### config.mk
export PLATFORM = ihp-sg13g2
export DESIGN_NAME = axis_mm_sched
export DESIGN_NICKNAME = d
export VERILOG_FILES = /design/src/rtl/axis_mm_sched.sv
export SDC_FILE = /design/constraint.sdc
export NUM_CORES = 1
export LEC_CHECK = 0
export BUFFER_PORTS_ARGS = -buffer_cell sg13g2_buf_2
export CAP_MARGIN = 20
export CORE_AREA = 20 20 83 86
export DETAILED_ROUTE_END_ITERATION = 12
export DIE_AREA = 0 0 103 106
export GPL_TIMING_DRIVEN = 0
export PLACE_DENSITY = 0.54
export SYNTH_ARGS = -nofsm -noshare
export SYNTH_HDL_FRONTEND = slang
export SYNTH_SLANG_ARGS = --single-unit
### constraint.sdc
create_clock -name aclk -period 1.1 [get_ports aclk]
set_input_delay 0 -clock aclk [delete_from_list [all_inputs] [get_ports aclk]]
set_output_delay 0 -clock aclk [all_outputs]
set_load 0.02 [all_outputs]
### src/rtl/axis_mm_sched.sv
// rtl/axis_mm_sched.sv - matrix-multiply job scheduler between AXI-Stream inputs, core buffers and result stream
//
// Each job loads N_IBEATS input beats and N_WBEATS weight beats into the core
// buffers (the two streams are accepted independently). Once both are full,
// the block pulses core_start and waits for core_done. It then drains
// N_OBEATS result beats to m_axis, and returns to LOAD for the next job.
// tdata is not routed through this block: only handshakes and addresses are.
//
// Optional feature macro: SCHED_TLAST_CHECK_EN. When it is defined, err sets
// sticky on any accepted input beat whose tlast disagrees with its position.
// When it is not defined, err is tied low.
//
// Ports:
//   aclk, areset                 clock, asynchronous active-high reset
//   s_axis_i_tvalid/tlast/tready input-matrix stream handshake
//   s_axis_w_tvalid/tlast/tready weight stream handshake
//   core_i_wr_en, core_i_addr    core input-buffer write strobe / beat address
//   core_w_wr_en, core_w_addr    core weight-buffer write strobe / beat address
//   core_start, core_done        one-cycle start pulse / completion pulse
//   core_rd_addr                 result beat address (core data is combinational on it)
//   m_axis_tvalid/tlast/tready   result stream handshake
//   busy                         low only when idle in LOAD with nothing loaded
//   err                          sticky tlast framing error
module axis_mm_sched #(
    parameter int N_IBEATS = 4,
    parameter int N_WBEATS = 6,
    parameter int N_OBEATS = 4
) (
    input  logic                        aclk,
    input  logic                        areset,
    input  logic                        s_axis_i_tvalid,
    input  logic                        s_axis_i_tlast,
    output logic                        s_axis_i_tready,
    input  logic                        s_axis_w_tvalid,
    input  logic                        s_axis_w_tlast,
    output logic                        s_axis_w_tready,
    output logic                        core_i_wr_en,
    output logic [$clog2(N_IBEATS)-1:0] core_i_addr,
    output logic                        core_w_wr_en,
    output logic [$clog2(N_WBEATS)-1:0] core_w_addr,
    output logic                        core_start,
    input  logic                        core_done,
    output logic [$clog2(N_OBEATS)-1:0] core_rd_addr,
    input  logic                        m_axis_tready,
    output logic                        m_axis_tvalid,
    output logic                        m_axis_tlast,
    output logic                        busy,
    output logic                        err
);

    localparam int IAW = $clog2(N_IBEATS);
    localparam int WAW = $clog2(N_WBEATS);
    localparam int OAW = $clog2(N_OBEATS);
    // Load counters must be able to hold the full count, one past the last address.
    localparam int ICW = $clog2(N_IBEATS + 1);
    localparam int WCW = $clog2(N_WBEATS + 1);

    localparam logic [ICW-1:0] I_MAX  = ICW'(N_IBEATS);
    localparam logic [ICW-1:0] I_LAST = ICW'(N_IBEATS - 1);
    localparam logic [ICW-1:0] I_ONE  = ICW'(1);
    localparam logic [WCW-1:0] W_MAX  = WCW'(N_WBEATS);
    localparam logic [WCW-1:0] W_LAST = WCW'(N_WBEATS - 1);
    localparam logic [WCW-1:0] W_ONE  = WCW'(1);
    localparam logic [OAW-1:0] O_LAST = OAW'(N_OBEATS - 1);
    localparam logic [OAW-1:0] O_ONE  = OAW'(1);

    typedef enum logic [1:0] {
        LOAD  = 2'd0,
        START = 2'd1,
        WAIT  = 2'd2,
        DRAIN = 2'd3
    } state_t;

    state_t         state, state_nxt;
    logic [ICW-1:0] i_cnt, i_cnt_nxt;
    logic [WCW-1:0] w_cnt, w_cnt_nxt;
    logic [OAW-1:0] o_cnt, o_cnt_nxt;
    logic           i_hs, w_hs;

    // tready is gated by areset so that every output is low while reset is held,
    // even though the state register already sits in LOAD.
    assign s_axis_i_tready = !areset && (state == LOAD) && (i_cnt < I_MAX);
    assign s_axis_w_tready = !areset && (state == LOAD) && (w_cnt < W_MAX);
    assign i_hs            = s_axis_i_tvalid && s_axis_i_tready;
    assign w_hs            = s_axis_w_tvalid && s_axis_w_tready;

    assign core_i_wr_en  = i_hs;
    assign core_i_addr   = i_cnt[IAW-1:0];
    assign core_w_wr_en  = w_hs;
    assign core_w_addr   = w_cnt[WAW-1:0];
    assign core_start    = (state == START);
    assign core_rd_addr  = o_cnt;
    assign m_axis_tvalid = (state == DRAIN);
    assign m_axis_tlast  = (state == DRAIN) && (o_cnt == O_LAST);
    assign busy          = !((state == LOAD) && (i_cnt == '0) && (w_cnt == '0));

    always_ff @(posedge aclk or posedge areset) begin
        if (areset) begin
            state <= LOAD;
            i_cnt <= '0;
            w_cnt <= '0;
            o_cnt <= '0;
        end else begin
            state <= state_nxt;
            i_cnt <= i_cnt_nxt;
            w_cnt <= w_cnt_nxt;
            o_cnt <= o_cnt_nxt;
        end
    end

    always_comb begin
        state_nxt = state;
        i_cnt_nxt = i_cnt;
        w_cnt_nxt = w_cnt;
        o_cnt_nxt = o_cnt;
        case (state)
            LOAD: begin
                if (i_hs) i_cnt_nxt = i_cnt + I_ONE;
                if (w_hs) w_cnt_nxt = w_cnt + W_ONE;
                // Look at the post-edge counts so that START follows the final
                // beat directly, whichever stream finishes last (or both together).
                if ((i_cnt_nxt == I_MAX) && (w_cnt_nxt == W_MAX)) state_nxt = START;
            end
            START: state_nxt = WAIT;
            WAIT: begin
                if (core_done) state_nxt = DRAIN;
            end
            DRAIN: begin
                if (m_axis_tready) begin
                    if (o_cnt == O_LAST) begin
                        i_cnt_nxt = '0;
                        w_cnt_nxt = '0;
                        o_cnt_nxt = '0;
                        state_nxt = LOAD;
                    end else begin
                        o_cnt_nxt = o_cnt + O_ONE;
                    end
                end
            end
            default: state_nxt = LOAD;
        endcase
    end

`ifdef SCHED_TLAST_CHECK_EN
    logic err_q;

    // Framing is only reported; the job still advances on beat counts alone.
    always_ff @(posedge aclk or posedge areset) begin
        if (areset) begin
            err_q <= 1'b0;
        end else if ((i_hs && (s_axis_i_tlast != (i_cnt == I_LAST))) ||
                     (w_hs && (s_axis_w_tlast != (w_cnt == W_LAST)))) begin
            err_q <= 1'b1;
        end
    end

    assign err = err_q;
`else
    logic unused_tlast;

    assign unused_tlast = s_axis_i_tlast ^ s_axis_w_tlast;
    assign err          = 1'b0;
`endif

endmodule

==> results.tsv, run 1 <==
stage	metric	value	unit
run_status	status	finished, final reports clean	
clock_network	root buffer cell	buf_2	
yosys	cells after synthesis	70	
placed_design	# port buffers	20	
power	Comb power frac	39.1	%
route	DR vias/cell	5.56	
placed_design	gpl congestion	0.522	
worst_setup_path	CP peak stage delay	0.24	ns
floorplanning	row cnt	16	
clock_network	CTS tree	built	
final_layout	most frequent cells in the layout	buf_2, dfrbpq_1, buf_1	
placed_design	DP Wirelength	1760	um
global_routing	GRT overflow	0	
floorplanning	Die X	103	um
yosys	count of different cell masters after synthesis	26	
power	P_sw	516	uW
yosys	synth top area cells	dfrbpq_1, a21oi_1, and2_1	
final_layout	Multi-input gate area	528	sq um
timing	period utilisation layout	90.9	%
clock_network	# clock sinks	10	
final_layout	ANT cells	0	
route	drt drc	0	
timing	Max transition margin	91.5	%
power	internal power	1040	uW
yosys	Top FF cell, synth	dfrbpq_1	
global_routing	first-pass GRT wire length	3490	um
worst_setup_path	CP Max Fanout	8	
timing	fmax	1000	MHz
power	pwr dens	1170	nW/um^2
clock_network	hold_buf cts	0	
run	Max-Cap Viols	0	
route	final wirelength	2190	um
worst_setup_path	crit path kind	flop to primary output	
floorplanning	area of the core	3770	sq um
yosys	Yosys reg bits	10	
floorplanning	Die Height	106	um
worst_setup_path	Worst EP required	1.10	ns
final_layout	Layout Nets	108	
clock_network	Clock Latency Late Sink	0.16	ns
yosys	Synth Cell Area	1090	sq um
final_layout	share of layout cells above drive strength 1	29.6	%
yosys	Avg Inst Size Synth	15.5	sq um
timing	Final setup viols	0	
floorplanning	I/O pin total	24	
power	sw frac	33.2	%
timing	max-fanout violation count	0	
yosys	Yosys warnings	1	
global_routing	largest net degree at the start of global routing	9	
final_layout	Area growth, synth to finish	22.5	%
global_routing	antenna violations before repair	0	
route	First DRT Iteration DRCs	18	
route	drt pass-1 iters	4	
clock_network	H-tree level count	1	
global_routing	vias in the first global route	561	
global_routing	gr usage total	3.02	%
final_layout	most common cell after layout, fill and taps aside	buf_2	
yosys	Seq/Total Area, Yosys	45.1	%
yosys	Synth top area share	45.1	%
route	Post-DRT Antenna Nets	0	
worst_setup_path	Critical Path AT	1.00	ns
yosys	cell taking the most area after synthesis	dfrbpq_1	
clock_network	Clk pin slew, worst setup/hold paths	0.06	ns
worst_setup_path	Crit. End Element	primary output	
timing	Least-Margin Pin Slew	0.213	ns
route	Via Count	545	
power	Worst VDD drop	5.73	mV
worst_setup_path	CP startpoint kind	flop	
yosys	Mapped Nets	78	
clock_network	Max clock buf depth	2	
final_layout	Final Util	35.3	%
timing	Final min period	1.00	ns
timing	final hold viol count	0	
floorplanning	Initial Utilization	28.8	%
floorplanning	tapcells inserted	0	
final_layout	Reg area	490	sq um
power	register share of total power	52.5	%
final_layout	Filler cells	266	
timing	Final Skew	0.00352	ns
route	DR WL/cell	22.4	um
timing	Max Slew Vio Count	0	
min_path	Hold Crit Class	input pin to flop	
power	Clk pwr share	8.4	%
power	LEAKAGE	0.155	uW
worst_setup_path	setup slack, reg-to-reg	0.13	ns
clock_network	Resize count post-CTS	0	
worst_setup_path	CP Cell Sequence	nor2_2, buf_8, buf_1, nand3_1, buf_2	
worst_setup_path	Max stage delay cell, worst path	dfrbpq_1	
floorplanning	die area	10900	sq um
clock_network	CTS Buf Count	3	
timing	hold_ws	0.0935	ns
-- Yosys cell counts, drive strengths merged (2+ instances only) --
library cell  number
dfrbpq            10
a21oi              8
and2               8
nand3              5
buf                4
nand2              4
nor2               4
nor2b              4
and3               3
inv                3
nand3b             3
nand4              3
a22oi              2
o21ai              2
-- per-stage QoR --
stage / instance area, sq um / TNS, ns / power [uW] / setup slack (ns) / std cells
after CTS: 1310 / 0 / 1560 / 0.0117 / 95
after detailed placement: 1280 / 0 / 1430 / 0.0688 / 92
after floorplan: 1090 / 0 / 1210 / 0.218 / 70
final: 1330 / 0 / 1560 / 0.100 / 98
after global placement: 1270 / 0 / 1420 / 0.231 / 90
after global routing: 1330 / -0.000739 / 1650 / -0.000739 / 98
-- state kept, by name, summed over array words and instances, names as in the netlist --
signal,count
core_rd_addr,2
i_cnt,3
state,2
core_w_addr,3
-- critical path, delay by kind of cell, from the launching register on --
| kind | cells | cell delay (ns) |
|---|---|---|
| buf+inv | 3 | 0.37 |
| flops | 1 | 0.24 |
| simple gates | 2 | 0.23 |
-- power groups by stage --
stage / logic (uW) / clock network, uW / registers [uW]
after floorplan: 375 / 0 / 836
after global placement: 590 / 0 / 826
after detailed placement: 598 / 0 / 830
after CTS: 601 / 135 / 820
after global routing: 670 / 145 / 836
final: 608 / 130 / 818
-- routing by layer --
metal | track usage (%) | vias up | wire [um]
Metal1 | - | 307 | -
Metal3 | 5.40 | 3 | 1140
Metal4 | 0 | 0 | 15
Metal2 | 6.85 | 235 | 1040
Metal5 | 0 | - | 0
-- cell families after synthesis --
group           after synthesis  share of synthesized area, %
compound gates               13                          12.0
xor+xnor                      2                          2.67
buf+inv                       7                          5.68
flops                        10                          45.1
mux                           1                          1.67
other cells                   1                         0.668
simple gates                 36                          32.2
-- path summary, 6_finish.rpt --
check                                  end             from  cells past startpoint
min in group asynchronous         i_cnt[0]           areset                      2
setup reg to reg                  state[0]         state[1]                      5
setup / recovery                      busy         state[1]                      5
max in group asynchronous   core_w_addr[2]           areset                      3
hold / removal             core_rd_addr[0]    m_axis_tready                      3
hold reg to reg            core_rd_addr[1]  core_rd_addr[1]                      1
-- layout make-up --
cell class                      instances  area share [%]
Sequential cell                        10            36.8
Multi-Input combinational cell         52            39.6
Clock buffer                            3            2.04
Buffer                                  4            3.41
Tie cell                                1           0.545
Timing Repair Buffer                   25            16.3
Inverter                                3            1.23
-- repair_timing --
action | 4_1_cts | 5_1_grt
setup buffers | 0 | 3
setup endpoints to repair | 0 | 7
hold endpoints to repair | 0 | 0
(Power assumes the default switching activity.)
==> run 2, diff against run 1 <==
--- a/config.mk
+++ b/config.mk
@@ -8,6 +8,7 @@
 export BUFFER_PORTS_ARGS = -buffer_cell sg13g2_buf_2
 export CAP_MARGIN = 20
 export CORE_AREA = 20 20 83 86
+export CTS_BUF_LIST = sg13g2_buf_16
 export DETAILED_ROUTE_END_ITERATION = 12
 export DIE_AREA = 0 0 103 106
 export GPL_TIMING_DRIVEN = 0
==> results.tsv, run 2 (synthesis results as in run 1) <==
stage	metric	value	unit
run_status	status	finished, final reports clean	
final_layout	Layout Nets	108	
final_layout	ANT cells	0	
placed_design	gpl congestion	0.522	
clock_network	CTS Buf Count	3	
floorplanning	area of the core	3770	sq um
worst_setup_path	CP startpoint kind	flop	
timing	Max Slew Vio Count	0	
global_routing	antenna violations before repair	0	
route	final wirelength	2210	um
final_layout	Area growth, synth to finish	32.6	%
final_layout	Non-Filler Cell Area, Final	1440	sq um
timing	fmax	1030	MHz
placed_design	area post-placement	1280	sq um
timing	Final min period	0.967	ns
power	Worst VDD drop	7.42	mV
clock_network	H-tree level count	1	
floorplanning	I/O pin total	24	
route	First DRT Iteration DRCs	22	
timing	Final setup viols	0	
worst_setup_path	Worst EP required	1.09	ns
floorplanning	Initial Utilization	28.8	%
timing	period utilisation layout	87.9	%
run	Max-Cap Viols	0	
final_layout	most common cell after layout, fill and taps aside	buf_2	
clock_network	Clock Latency Late Sink	0.12	ns
route	Metal2 Routed Length	1070	um
route	Metal3 WL	1110	um
route	routed length on Metal4	25	um
route	DR WL/cell	22.6	um
clock_network	CTS tree	built	
route	drt pass-1 iters	4	
min_path	Hold Crit Class	input pin to flop	
global_routing	first-pass GRT wire length	3530	um
floorplanning	die area	10900	sq um
global_routing	GRT overflow	0	
clock_network	root buffer cell	buf_16	
global_routing	largest net degree at the start of global routing	9	
clock_network	# clock sinks	10	
route	DR vias/cell	5.62	
final_layout	most frequent cells in the layout	buf_2, dfrbpq_1, buf_1	
clock_network	Resize count post-CTS	0	
power	pwr dens	1350	nW/um^2
power	PnR Total Power	1940	uW
worst_setup_path	CP Max Fanout	8	
floorplanning	Die Height	106	um
clock_network	Setup Fix Bufs, Post-CTS	0	
floorplanning	tapcells inserted	0	
worst_setup_path	Crit. End Element	flop	
final_layout	share of layout cells above drive strength 1	29.6	%
route	Post-DRT Antenna Nets	0	
floorplanning	row cnt	16	
timing	RSZ-0062 raised after global routing	false	
worst_setup_path	setup slack, reg-to-reg	0.13	ns
timing	max-fanout violation count	0	
floorplanning	Die X	103	um
timing	Least-Margin Pin Slew	0.209	ns
clock_network	Max clock buf depth	2	
route	Via Count	551	
clock_network	hold_buf cts	0	
timing	Max transition margin	91.6	%
power	LEAKAGE	0.151	uW
worst_setup_path	crit path kind	flop to flop	
clock_network	Clk pin slew, worst setup/hold paths	0.02	ns
placed_design	# port buffers	20	
route	drt drc	0	
global_routing	vias in the first global route	566	
timing	Final Skew	0.000679	ns
timing	Setup TNS	0	ns
worst_setup_path	Critical Path AT	0.96	ns
placed_design	DP Wirelength	1760	um
global_routing	gr usage total	3.04	%
timing	final hold viol count	0	
run 2: critical path, cell delays in order, from the launching register on:
cell	delay (ns)
dfrbpq_1	0.22
nor2_2	0.13
buf_8	0.10
buf_1	0.15
nand4_1	0.15
a22oi_1	0.08
run 2: area by class of cell:
cell class,count,area [sq um]
plain buffers,4,45.4
repair buffers,25,218
inverters,3,16.3
multi-input cells,52,528
tie cells,1,7.26
flip-flops and latches,10,490
clock buffers,3,136
fillers,259,2330
run 2: worst paths after layout:
path | from | to | depth (start not counted)
min reg2reg | core_rd_addr[1] | core_rd_addr[1] | 1
min | m_axis_tready | core_rd_addr[0] | 3
max reg2reg | state[1] | state[0] | 5
min in group asynchronous | areset | i_cnt[0] | 2
max in group asynchronous | areset | core_w_addr[2] | 3
max | state[1] | state[0] | 5
run 2: where the power goes:
part           internal [uW]  switching [uW]
registers                701             123
logic                    289             321
clock network            396             111
run 2: layer usage:
metal	track usage [%]	part of all wire (%)
Metal5	0	0
Metal2	7.08	48
Metal3	5.33	50
Metal4	0	1.1
run 2: through the flow:
step	setup WS [ns]	util, %	hold slack [ns]	std cells
2_1_floorplan	0.218	-	0.109	70
3_3_place_gp	0.231	33.6	0.257	90
3_5_place_dp	0.0688	34.0	0.260	92
4_1_cts	0.0664	37.6	0.143	95
5_1_grt	0.0558	38.2	0.151	98
6_report	0.133	38.2	0.150	98
